[src/rtl/if_fetch.sv]
// Instruction fetch stage: a single-outstanding imem requester feeding a 2-entry in-order instruction FIFO.
// Define IF_FETCH_ILLEGAL_CHECK_EN to store and output a per-entry illegal-encoding flag.
module if_fetch #(
  parameter logic [31:0] RESET_PC = 32'h0000_0000
) (
  input  logic        clk,
  input  logic        rst_n,
  output logic        imem_req_valid,
  input  logic        imem_req_ready,
  output logic [31:0] imem_req_addr,
  input  logic        imem_rsp_valid,
  input  logic [31:0] imem_rsp_data,
  input  logic        redirect_valid,
  input  logic [31:0] redirect_pc,
  output logic        instr_valid,
  input  logic        instr_ready,
  output logic [31:0] instr,
  output logic [31:0] instr_pc,
  output logic        instr_illegal
);

  typedef enum logic [1:0] {S_IDLE, S_REQ, S_WAIT} state_t;

  state_t           state, state_nxt;
  logic [31:0]      pc, out_pc;
  logic             kill, kill_nxt;
  logic [1:0]       cnt, cnt_nxt;
  logic             rd_ptr, wr_ptr;
  logic [1:0][31:0] fifo_data, fifo_pc;
  logic             hs, rsp_live, push, pop;

  // Reset state is REQ, so gate with rst_n to keep the request quiet while reset is held.
  assign imem_req_valid = rst_n & (state == S_REQ);
  assign imem_req_addr  = imem_req_valid ? pc : 32'h0;
  assign hs             = imem_req_valid & imem_req_ready;
  assign rsp_live       = imem_rsp_valid & (state == S_WAIT);
  assign push           = rsp_live & ~kill & ~redirect_valid;
  assign pop            = instr_valid & instr_ready & ~redirect_valid;

  assign instr_valid = (cnt != 2'd0);
  assign instr       = fifo_data[rd_ptr];
  assign instr_pc    = fifo_pc[rd_ptr];

  always_comb begin
    cnt_nxt = cnt;
    if (redirect_valid)
      cnt_nxt = 2'd0;
    else if (push && !pop)
      cnt_nxt = cnt + 2'd1;
    else if (pop && !push)
      cnt_nxt = cnt - 2'd1;
  end

  // Issue only while a FIFO slot is guaranteed for the response.
  always_comb begin
    state_nxt = state;
    case (state)
      S_REQ:   if (hs) state_nxt = S_WAIT;
      S_WAIT:  if (rsp_live) state_nxt = (cnt_nxt < 2'd2) ? S_REQ : S_IDLE;
      S_IDLE:  if (cnt_nxt < 2'd2) state_nxt = S_REQ;
      default: state_nxt = S_REQ;
    endcase
  end

  always_comb begin
    kill_nxt = kill;
    if (rsp_live)
      kill_nxt = 1'b0;
    if (redirect_valid && (hs || (state == S_WAIT && !imem_rsp_valid)))
      kill_nxt = 1'b1;
  end

  always_ff @(posedge clk or negedge rst_n) begin
    if (!rst_n) begin
      state  <= S_REQ;
      pc     <= RESET_PC;
      out_pc <= 32'h0;
      kill   <= 1'b0;
      cnt    <= 2'd0;
    end else begin
      state <= state_nxt;
      kill  <= kill_nxt;
      cnt   <= cnt_nxt;
      if (hs)
        out_pc <= pc;
      if (redirect_valid)
        pc <= {redirect_pc[31:2], 2'b00};
      else if (hs)
        pc <= pc + 32'd4;
    end
  end

  always_ff @(posedge clk or negedge rst_n) begin
    if (!rst_n) begin
      fifo_data <= '0;
      fifo_pc   <= '0;
      rd_ptr    <= 1'b0;
      wr_ptr    <= 1'b0;
    end else if (redirect_valid) begin
      rd_ptr <= 1'b0;
      wr_ptr <= 1'b0;
    end else begin
      if (push) begin
        fifo_data[wr_ptr] <= imem_rsp_data;
        fifo_pc[wr_ptr]   <= out_pc;
        wr_ptr            <= ~wr_ptr;
      end
      if (pop)
        rd_ptr <= ~rd_ptr;
    end
  end

`ifdef IF_FETCH_ILLEGAL_CHECK_EN
  logic [1:0] fifo_ill;

  always_ff @(posedge clk or negedge rst_n) begin
    if (!rst_n)
      fifo_ill <= '0;
    else if (push && !redirect_valid)
      fifo_ill[wr_ptr] <= (imem_rsp_data[1:0] != 2'b11);
  end

  assign instr_illegal = fifo_ill[rd_ptr];
`else
  assign instr_illegal = 1'b0;
`endif

endmodule
[config.mk]
export PLATFORM = asap7
export DESIGN_NAME = if_fetch
export DESIGN_NICKNAME = d
export VERILOG_FILES = /design/src/rtl/if_fetch.sv
export SDC_FILE = /design/constraint.sdc
export NUM_CORES = 1
export LEC_CHECK = 0
export BUFFER_PORTS_ARGS = -buffer_cell BUFx2_ASAP7_75t_R
export CORE_MARGIN = 3
export CORE_UTILIZATION = 35
export CORNER = WC
export DETAILED_ROUTE_END_ITERATION = 10
export PLACE_DENSITY = 0.66
export SYNTH_ARGS = -nofsm -noshare
export SYNTH_HDL_FRONTEND = slang
export SYNTH_SLANG_ARGS = --single-unit
[constraint.sdc]
# times in ps, capacitances in fF
create_clock -name clk -period 520 [get_ports clk]
set_input_delay 104 -clock clk [delete_from_list [all_inputs] [get_ports clk]]
set_output_delay 104 -clock clk [all_outputs]
set_load 2 [all_outputs]
-- Word level (Yosys, flattened, before mapping)
Cells that the tools add are included.
- mux-type cells: 25
- bitwise logic cells: 11
- eq/ne operators: 5
- add/subtract/negate cells: 3
- $lt $le $gt $ge: 4
- reductions and logical operators: 17
- operators with widths (cell ; count):
    $mux W32 ; 8
    $bwmux W64 ; 2
    $add A32 B3 Y32 const B ; 1
    $demux W32 S1 ; 1
    $mux W2 ; 6
    $reduce_bool A2 Y1 ; 5
    $and A1 B1 Y1 ; 7
    $mux W1 ; 7
    $ne A2 B2 Y1 const B ; 3
    $pmux W2 S3 ; 1
    $logic_and A1 B1 Y1 ; 5
    $lt A1 B2 Y1 const B ; 2
    $not A1 Y1 ; 4
    $logic_not A1 Y1 ; 3
    $reduce_and A3 Y1 ; 1
    $add A2 B1 Y2 const B ; 1
    $eq A2 B1 Y1 const B ; 1
    $eq A2 B2 Y1 const B ; 1
    $logic_not A2 Y1 ; 1
    $lt A2 B2 Y1 const B ; 1
    $reduce_and A2 Y1 ; 1
    $sub A2 B1 Y2 const B ; 1
    $ge A1 B1 Y1 const B ; 1
    $logic_or A1 B1 Y1 ; 1
- register bits after elaboration: 199
- word-level logic and storage cells: 76

-- Depth between registers and ports, before layout
Gate-level depths: netlist of run 1.
- depth after elaboration: 13
- depth in mapped cells: 8

-- Worst setup path after synthesis of run 1
OpenSTA, ideal clock, no wires.
- path type: register to register
- start: register pc[7]
- end: register pc[30]
- stages on the path, launching flop included: 8
- data arrival time: 456.1 ps
- setup slack: 29.2 ps
- period minus slack after synthesis: 490.8 ps
- path buffers: 2
- setup time: 34.7 ps
- cell sequence: DFFASRHQNx1 OR4x1 BUFx6f OR4x1 BUFx6f OR4x2 XOR2x2 AO21x1
- word-level cells in the longest chain between the ends: 3
- RTL lines (element ; RTL line ; text):
    start: declaration ; 25 ; logic [31:0] pc, out_pc;
    start signal: assignment ; 87 ; pc <= {redirect_pc[31:2], 2'b00};
    start signal: assignment ; 89 ; pc <= pc + 32'd4;
    $add A32 B3 Y32 ; 89 ;
    $mux W32 ; 88 ; else if (hs)
    $mux W32 ; 86 ; if (redirect_valid)
No other way between the ends. The select of a mux whose other input is x is not followed.
A chain may end at the register's enable or synchronous reset.

-- Worst setup path in the final report of run 1
- start: register state[1]
- end: output imem_req_addr[20]
- word-level cells in the longest chain between the ends: 3
- RTL lines (element ; RTL line ; text):
    start: declaration ; 24 ; state_t state, state_nxt;
    start signal: assignment ; 81 ; state <= state_nxt;
    $eq A2 B1 Y1 ; 33 ; assign imem_req_valid = rst_n & (state == S_REQ);
    $and A1 B1 Y1 ; 33 ;
    $mux W32 ; 34 ; assign imem_req_addr = imem_req_valid ? pc : 32'h0;
    end: declaration ; 10 ; output logic [31:0] imem_req_addr,
No other way between the ends.

==> qor.log, run 1 <==
INFO  synthesis      synthesis.instances=980
INFO  placed_design  detailedPlacementHpwl=2430um
INFO  synthesis      synth_sequential_area_ratio=0.504
INFO  synthesis      synth_cell_type_count=34
INFO  detailed_routing route.vias.total=9,963
INFO  critical_path  path_max_fanout=6
INFO  floorplanning  die_area=690um^2
INFO  clock_tree     cts.clk_slew.worst_paths=28ps
INFO  synthesis      yosys.area_share.simple=0.219
INFO  grt            grt_pass1_vias=9,193
INFO  critical_path  cp_slowest_stage_delay=96ps
INFO  critical_path  timing.critical_path.from_type=flop
INFO  sta            finalClockSkew=8.02ps
INFO  synthesis      netlist.area_leader.share=0.504
INFO  detailed_routing m3WireLength=1590um
INFO  sta            final.min_clock_period=527ps
INFO  power_and_ir_drop combPwrFrac=0.254
INFO  power_and_ir_drop netSwitchingPower=0.261mW
INFO  clock_tree     cts.sinks=191
INFO  synthesis      yosysTopAreaCell=DFFASRHQNx1_ASAP7_75t_R
INFO  layout         n_antenna_cell=0
INFO  sta            whs=19.0ps
INFO  layout         layout.cell_area.non_filler=185um^2
INFO  synthesis      ys_ff_latch=191
INFO  synthesis      synth_area=144um^2
INFO  grt            overflow=0
INFO  sta            postLayoutSetupSlackWorst=-6.68ps
INFO  detailed_routing avgViaCountPerCell=6.44
INFO  grt            grt_util_all_layers=0.0592
INFO  layout         nNetsFinal=1,457
INFO  grt            grt_pass1_wl=5240um
INFO  detailed_routing firstDrtPassIters=4
INFO  synthesis      synth_compound_area_frac=0.195
INFO  sta            worst_slew_margin_rel=0.276
INFO  placed_design  gpl.final_weighted_congestion=0.525
INFO  clock_tree     cts.root.buffer_cell=BUFx4_ASAP7_75t_R
INFO  synthesis      post_synth_main_area_contributors=DFFASRHQNx1_ASAP7_75t_R 50%, OA21x2_ASAP7_75t_R 7.2%, AND2x2_ASAP7_75t_R 6.4%, NAND2x1_ASAP7_75t_R 6.4%, AO21x1_ASAP7_75t_R 5.2%
INFO  sta            finalSetupViolations=23
INFO  clock_tree     largest_buffer_count_on_any_clock_path=2
INFO  floorplanning  die_height=26.3um
INFO  detailed_routing drt-total-wl=3470um
INFO  synthesis      async_reset_ff_frac=1.00
INFO  synthesis      synth_flop_cell=DFFASRHQNx1_ASAP7_75t_R
INFO  detailed_routing routed-wl-m4=439um
INFO  critical_path  worst-setup-path-type=reg2out
INFO  placed_design  port_buffers=161
INFO  power_and_ir_drop clkPwrFrac=0.315
INFO  critical_path  data_required_time_of_the_worst_path=416ps
INFO  critical_path  timing.critical_path.arrival=423ps
INFO  sta            final_min_period_over_clock_period=1.01
INFO  detailed_routing wl_m2=1350um
INFO  detailed_routing routed_wire_length_per_instance=2.24um
INFO  floorplanning  top_level_ports=169
INFO  floorplanning  die-width=26.3um
INFO  detailed_routing drt_first_iter_violations=222
INFO  worst_hold_path min-delay-start=redirect_pc[29]
INFO  sta            timing.fmax=1900MHz
INFO  critical_path  critPathCaptureType=primary output
INFO  critical_path  cp.buffers_inverters=3
INFO  layout         filler_cell_count=1,967
INFO  synthesis      synth.yosys.warnings=1
INFO  critical_path  critPathLaunch=state[1]
INFO  synthesis      post_synth_fa_ha_maj_area_fraction=0
INFO  placed_design  placed_area=167um^2
INFO  detailed_routing remaining_drc_errors=0
INFO  critical_path  crit_chain=INVx2 > OR3x2 > BUFx6f > NOR2x1 > BUFx3
INFO  floorplanning  floorplan.rows=74
INFO  layout         multi_input_area=65.1um^2
INFO  status         outcome=finished, violations left
INFO  layout         drive_gt1_frac=0.435
INFO  detailed_routing antenna_viol_nets_final=0
INFO  power_and_ir_drop sw_frac_of_total=0.313
INFO  critical_path  slowest_stage=DFFASRHQNx1_ASAP7_75t_R
INFO  power_and_ir_drop power.total=0.834mW
INFO  synthesis      synthXorXnorAreaFrac=0.0168
INFO  layout         syn_to_final_growth=29.0%
INFO  power_and_ir_drop sequential_cell_fraction_of_total_power=0.431
INFO  synthesis      main_combinational_cell_family_by_area_after_synthesis=simple AND/OR/NAND/NOR gates
INFO  clock_tree     worstSkewPairLatency=129ps
INFO  power_and_ir_drop p_leak=2150nW
INFO  power_and_ir_drop power_density=4500nW/um^2
INFO  sta            max_slew.worst_pin.slew=232ps
INFO  sta            total_count_of_hold_check_failures_in_the_final_report=0
INFO  sta            unrepaired_setup_endpoints_after_global_routing=true
INFO  layout         ff_latch_area=72.4um^2
INFO  critical_path  logic_depth_of_the_worst_setup_path_including_buffers=5
INFO  floorplanning  core_area=404um^2
INFO  critical_path  rr_worst_depth=9
INFO  power_and_ir_drop intPower=0.571mW
INFO  run            timing.max_cap.violations=0
INFO  status         failed_checks=negative setup slack
INFO  critical_path  startpoint_of_the_most_critical_register_to_register_path=state[1]
INFO  worst_hold_path worst_hold_path_type=in2reg
INFO  layout         final_core_util=0.459
INFO  sta            timing_max_transition_violations_final=0
INFO  worst_hold_path hold-path-cell-count=3
INFO  clock_tree     cts_inserted_buffers=17
INFO  grt            largest_net_degree_at_the_start_of_global_routing=72
INFO  synthesis      avgSynthCellArea=0.147um^2
INFO  floorplanning  initial_utilization=0.356
INFO  critical_path  timing.critical_path.max_delay_family=buffers and inverters
INFO  power_and_ir_drop ir_drop=1870uV
INFO  clock_tree     tritoncts=done
INFO  clock_tree     count_of_h_tree_levels_built_during_cts=4
sequential cells by signal, indices dropped and copies added (netlist names):
name and flops:
fifo_pc 60, state 2, out_pc 30, fifo_data 64, cnt 2, wr_ptr 1, pc 30, rd_ptr 1
kill 1
synth_stat cells, types with 11 or more instances:
library cell / instances
NAND2x1_ASAP7_75t_R: 105
OR3x1_ASAP7_75t_R: 20
AO21x1_ASAP7_75t_R: 85
DFFASRHQNx1_ASAP7_75t_R: 191
OR2x2_ASAP7_75t_R: 11
OA21x2_ASAP7_75t_R: 102
AOI21x1_ASAP7_75t_R: 59
INVx1_ASAP7_75t_R: 77
OR4x1_ASAP7_75t_R: 15
BUFx2_ASAP7_75t_R: 71
AND2x2_ASAP7_75t_R: 105
NOR2x1_ASAP7_75t_R: 65
cell families (layout without fill, tap and decap cells):
logic type | after synthesis | count (layout)
simple gates | 348 | 348
compound gates | 270 | 270
flops | 191 | 191
xor+xnor | 15 | 15
buf+inv | 154 | 379
other cells | 2 | 196
worst reg2reg max path, stage delays in order (launching register included):
cell                     delay (ps)
DFFASRHQNx1_ASAP7_75t_R         102
INVx2_ASAP7_75t_R                21
BUFx2_ASAP7_75t_R                29
BUFx2_ASAP7_75t_R                29
AND4x1_ASAP7_75t_R               49
BUFx2_ASAP7_75t_R                40
AND3x1_ASAP7_75t_R               48
BUFx6f_ASAP7_75t_R               64
NOR2x1_ASAP7_75t_R               69
AO21x1_ASAP7_75t_R               39
metal layers:
layer,GRT usage,vias to the layer above,part of all wire
M1,-,3800,-
M2,0.131,5577,0.39
M3,0.110,496,0.46
M4,0.0342,90,0.13
M5,0.0154,0,0.027
M6,0,0,0
M7,0,-,0
area by class of cell:
| class | count | area share |
|---|---|---|
| clock inverters | 10 | 0.00826 |
| tie cells | 196 | 0.0462 |
| well taps | 148 | 0.0233 |
| flip-flops and latches | 191 | 0.391 |
| multi-input cells | 633 | 0.351 |
| repair buffers | 271 | 0.140 |
| clock buffers | 21 | 0.0221 |
| inverters | 77 | 0.0184 |
path summary, 6_finish.rpt:
path                            slack (ps)           endpoint
worst max-delay path                    -7  imem_req_addr[20]
worst min-delay path                    19             pc[29]
worst max register to register          22      fifo_data[23]
worst min register to register          84        fifo_pc[17]
max in group asynchronous              202           state[0]
min in group asynchronous               32             pc[17]
cells in the final DEF (no fill, tap or decap), drive strengths merged:
cell,count
TIEHI,191
OR3,20
OR4,21
AOI211,4
AO31,2
DFFASRHQN,191
AO32,1
AO22,3
AO221,1
NAND2,105
AOI21,59
AO21,86
XOR2,10
AND2,105
AND4,2
TIELO,5
BUF,292
OR2,12
NOR3,4
OA21,102
XNOR2,5
AND3,6
OR5,8
CKINVDC,3
OAI21,6
NOR2,65
INV,84
OA211,6
through the flow:
stage / std cells / setup TNS [ps] / setup slack (ps)
finish: 1547 / -81.0 / -6.68
global route: 1547 / -1617 / -25.1
CTS: 1541 / -652 / -14.4
detailed placement: 1452 / 0 / 46.0
global placement: 1452 / 0 / 49.6
floorplan: 1174 / 0 / 29.2
power groups by stage:
stage | Combinational, mW | Sequential (mW) | Clock [mW]
6_report | 0.212 | 0.360 | 0.263
5_1_grt | 0.224 | 0.363 | 0.279
2_1_floorplan | 0.122 | 0.358 | 0
3_3_place_gp | 0.173 | 0.362 | 0
4_1_cts | 0.197 | 0.358 | 0.268
3_5_place_dp | 0.175 | 0.362 | 0
timing repair:
| action | CTS | global route |
|---|---|---|
| gates resized for setup | 125 | 94 |
| cloned | 7 | 3 |
| setup endpoints to repair | 93 | 93 |
| hold endpoints to repair | 46 | 1 |
| hold buffers | 46 | 1 |
| pin swaps | 11 | 18 |
| setup buffers | 5 | 2 |
(Power assumes the default switching activity.)
==> run 2, diff against run 1 <==
--- a/config.mk
+++ b/config.mk
@@ -11,6 +11,9 @@
 export CORNER = WC
 export DETAILED_ROUTE_END_ITERATION = 10
 export PLACE_DENSITY = 0.66
+export REMOVE_ABC_BUFFERS = 1
+export SLEW_MARGIN = 10
 export SYNTH_ARGS = -nofsm -noshare
 export SYNTH_HDL_FRONTEND = slang
 export SYNTH_SLANG_ARGS = --single-unit
+export TNS_END_PERCENT = 5
==> run 2 against run 1 <==
Compared with the run above:
- die area stayed put
- total power is 0.56% lower
- core utilization is 1.1 points lower
- first-iteration DRC count is 27% lower
- the flow still finishes with violations (negative setup slack)
- combinational power is 8% lower
- clock power is 6% higher
- fmax is 0.91% lower
- worst setup slack worse by 4.8 ps
- register-to-register slack worse by 4 ps
- global-route usage is 0.51 points higher
- cell area is 2.4% lower
- highest routed layer unchanged
==> qor.log, run 2 (same netlist as run 1, synthesis figures left out) <==
INFO  floorplanning  die_height=26.3um [unchanged]
INFO  detailed_routing firstDrtPassIters=4 [unchanged]
INFO  layout         layout.cell_area.non_filler=181um^2 [-2.4%]
INFO  clock_tree     cts_inserted_buffers=17 [unchanged]
INFO  sta            total_count_of_hold_check_failures_in_the_final_report=0 [unchanged]
INFO  sta            timing_max_transition_violations_final=0 [unchanged]
INFO  detailed_routing drt-total-wl=3700um [+6.4%]
INFO  layout         largest_reg_flops=64 [unchanged]
INFO  detailed_routing drt_first_iter_violations=161 [-27%]
INFO  detailed_routing avgViaCountPerCell=6.53 [+1.3%]
INFO  detailed_routing remaining_drc_errors=0 [unchanged]
INFO  power_and_ir_drop power.total=0.830mW [-0.56%]
INFO  layout         largest_register=fifo_data
INFO  detailed_routing antenna_viol_nets_final=0 [unchanged]
INFO  floorplanning  floorplan.rows=74 [unchanged]
INFO  critical_path  critPathCaptureType=primary output
INFO  floorplanning  die-width=26.3um [unchanged]
INFO  critical_path  setup.worst_path.end=instr_pc[20]
INFO  grt            grt_pass1_vias=9,318 [+1.4%]
INFO  sta            worst_slew_margin_rel=0.228 [-0.0482]
INFO  sta            finalSetupViolations=62 [+170%]
INFO  placed_design  gpl.final_weighted_congestion=0.550 [+4.7%]
INFO  clock_tree     cts.clk_slew.worst_paths=27ps [about the same]
INFO  layout         ff_latch_area=72.4um^2 [unchanged]
INFO  floorplanning  top_level_ports=169 [unchanged]
INFO  power_and_ir_drop power_density=4580nW/um^2 [+1.8%]
INFO  layout         most-common-layout-cells=191 x DFFASRHQNx1_ASAP7_75t_R, 191 x TIEHIx1_ASAP7_75t_R, 173 x BUFx2_ASAP7_75t_R
INFO  sta            timing.fmax=1880MHz [-0.91%]
INFO  clock_tree     tritoncts=done
INFO  detailed_routing route.vias.total=10.1k [+1.4%]
INFO  status         failed_checks=negative setup slack
INFO  floorplanning  initial_utilization=0.356 [unchanged]
INFO  placed_design  detailedPlacementHpwl=2580um [+6.2%]
INFO  power_and_ir_drop p_leak=2030nW [-5.2%]
INFO  run            timing.max_cap.violations=0 [unchanged]
INFO  sta            setup_total_negative_slack=-234ps [-153 ps]
INFO  clock_tree     cts.root.buffer_cell=BUFx4_ASAP7_75t_R
INFO  layout         filler_cell_count=2,005 [+1.9%]
INFO  placed_design  placed_area=167um^2 [+0.23%]
INFO  critical_path  critPathLaunch=rd_ptr
INFO  status         outcome=finished, violations left
INFO  floorplanning  core_area=404um^2 [unchanged]
INFO  clock_tree     worstSkewPairLatency=132ps [+3 ps]
INFO  layout         registers_with_the_most_flip_flops=fifo_data (64), fifo_pc (60)
INFO  floorplanning  die_area=690um^2 [unchanged]
INFO  grt            grt_pass1_wl=5560um [+6.1%]
INFO  critical_path  path_max_fanout=16 [+10]
INFO  layout         final-instance-count-excl-fill=1,548 [+0.065%]
INFO  layout         drive_gt1_frac=0.412 [-0.0232]
INFO  sta            final.min_clock_period=532ps [+4.83 ps]
INFO  critical_path  data_required_time_of_the_worst_path=416ps [about the same]
INFO  grt            largest_net_degree_at_the_start_of_global_routing=72 [unchanged]
INFO  power_and_ir_drop ir_drop=2600uV [+39%]
INFO  sta            finalClockSkew=8.36ps [+0.342 ps]
INFO  sta            postLayoutSetupSlackWorst=-11.5ps [-4.83 ps]
INFO  sta            final_min_period_over_clock_period=1.02 [+0.00929]
INFO  critical_path  r2r-end=pc[30]
INFO  layout         syn_to_final_growth=26.0%
INFO  detailed_routing routed_wire_length_per_instance=2.39um [+6.4%]
INFO  layout         n_antenna_cell=0 [unchanged]
INFO  critical_path  worst-setup-path-type=reg2out
INFO  critical_path  startpoint_of_the_most_critical_register_to_register_path=pc[8]
INFO  critical_path  reg2reg_setup_slack=18ps [-4 ps]
INFO  clock_tree     count_of_h_tree_levels_built_during_cts=4 [unchanged]
INFO  placed_design  port_buffers=161 [unchanged]
INFO  critical_path  timing.critical_path.from_type=flop
INFO  sta            max_slew.worst_pin.slew=247ps [+15.4 ps]
INFO  clock_tree     largest_buffer_count_on_any_clock_path=2 [unchanged]
INFO  critical_path  rr_worst_depth=5 [-4]
INFO  worst_hold_path worst_hold_path_type=in2reg
INFO  clock_tree     cts.sinks=191 [unchanged]
INFO  critical_path  timing.critical_path.arrival=428ps [+5 ps]
INFO  sta            unrepaired_setup_endpoints_after_global_routing=true
INFO  grt            grt_util_all_layers=0.0643 [+0.00505]
INFO  layout         nNetsFinal=1,457 [unchanged]
INFO  placed_design  place.detailed.instances=1,455 [+0.21%]
INFO  layout         multi_input_area=63.1um^2 [-3.0%]
INFO  grt            overflow=0 [unchanged]
-- run 2: cell count changes in the layout (fill, tap and decap cells not counted), moves of 3 or more --
cell and delta:
INVx3_ASAP7_75t_R -4, BUFx6f_ASAP7_75t_R -40, NAND2x2_ASAP7_75t_R -20, BUFx3_ASAP7_75t_R +44
NOR2x2_ASAP7_75t_R -14, INVx6_ASAP7_75t_R +3, NAND2x1_ASAP7_75t_R +20, BUFx5_ASAP7_75t_R -3
NOR2x1_ASAP7_75t_R +14
-- run 2: worst min-delay path by stage --
stage | start | endpoint | slack [ps] | cells past startpoint
6_report | redirect_pc[29] | pc[29] | 17 | 3
5_1_grt | redirect_pc[29] | pc[29] | 5 | 3
4_1_cts | imem_rsp_data[3] | fifo_data[3] | 0.008 | 2
3_5_place_dp | fifo_pc[18] | fifo_pc[18] | 85 | 1
3_3_place_gp | fifo_pc[29] | fifo_pc[29] | 85 | 1
2_1_floorplan | rst_n | state[0] | 61 | 0
-- run 2: worst max-delay path, cell delays in order (launching register included) --
cell and delay, ps:
DFFASRHQNx1_ASAP7_75t_R 107, BUFx3_ASAP7_75t_R 52, BUFx8_ASAP7_75t_R 54, OA21x2_ASAP7_75t_R 42
BUFx2_ASAP7_75t_R 35
-- run 2: layout make-up --
class,instances,area share
Tap cell,148,0.0238
Tie cell,196,0.0474
Clock inverter,8,0.00564
Timing Repair Buffer,271,0.130
Inverter,77,0.0188
Sequential cell,191,0.400
Multi-Input combinational cell,633,0.349
Clock buffer,24,0.0253
-- run 2: where the power goes --
group	internal (mW)	switching (mW)
Combinational	0.103	0.0906
Sequential	0.318	0.0365
Clock	0.149	0.130
-- run 2: timing repair --
item,4_1_cts,5_1_grt
endpoints found under the setup margin,91,93
pin swaps,13,1
gates resized for setup,123,7
endpoints found under the hold margin,47,2
setup buffers,5,0
hold buffers,47,2
gates cloned,7,0
-- run 2: layer usage --
layer  wire length (um)  global-route usage  up-vias
M2                 1420               0.142     5610
M6                    0                   0        0
M3                 1720               0.122      574
M1                    -                   -     3801
M7                    0                   0        -
M5                  172              0.0239        0
M4                  384              0.0267      117
-- run 2: through the flow --
stage	util	hold slack, ps	setup WS, ps
after floorplan	-	61.2	-457
after global placement	0.414	84.8	26.8
after detailed placement	0.414	85.4	24.3
after CTS	0.448	0.00819	-17.3
after global routing	0.449	5.22	-34.2
final	0.449	16.9	-11.5
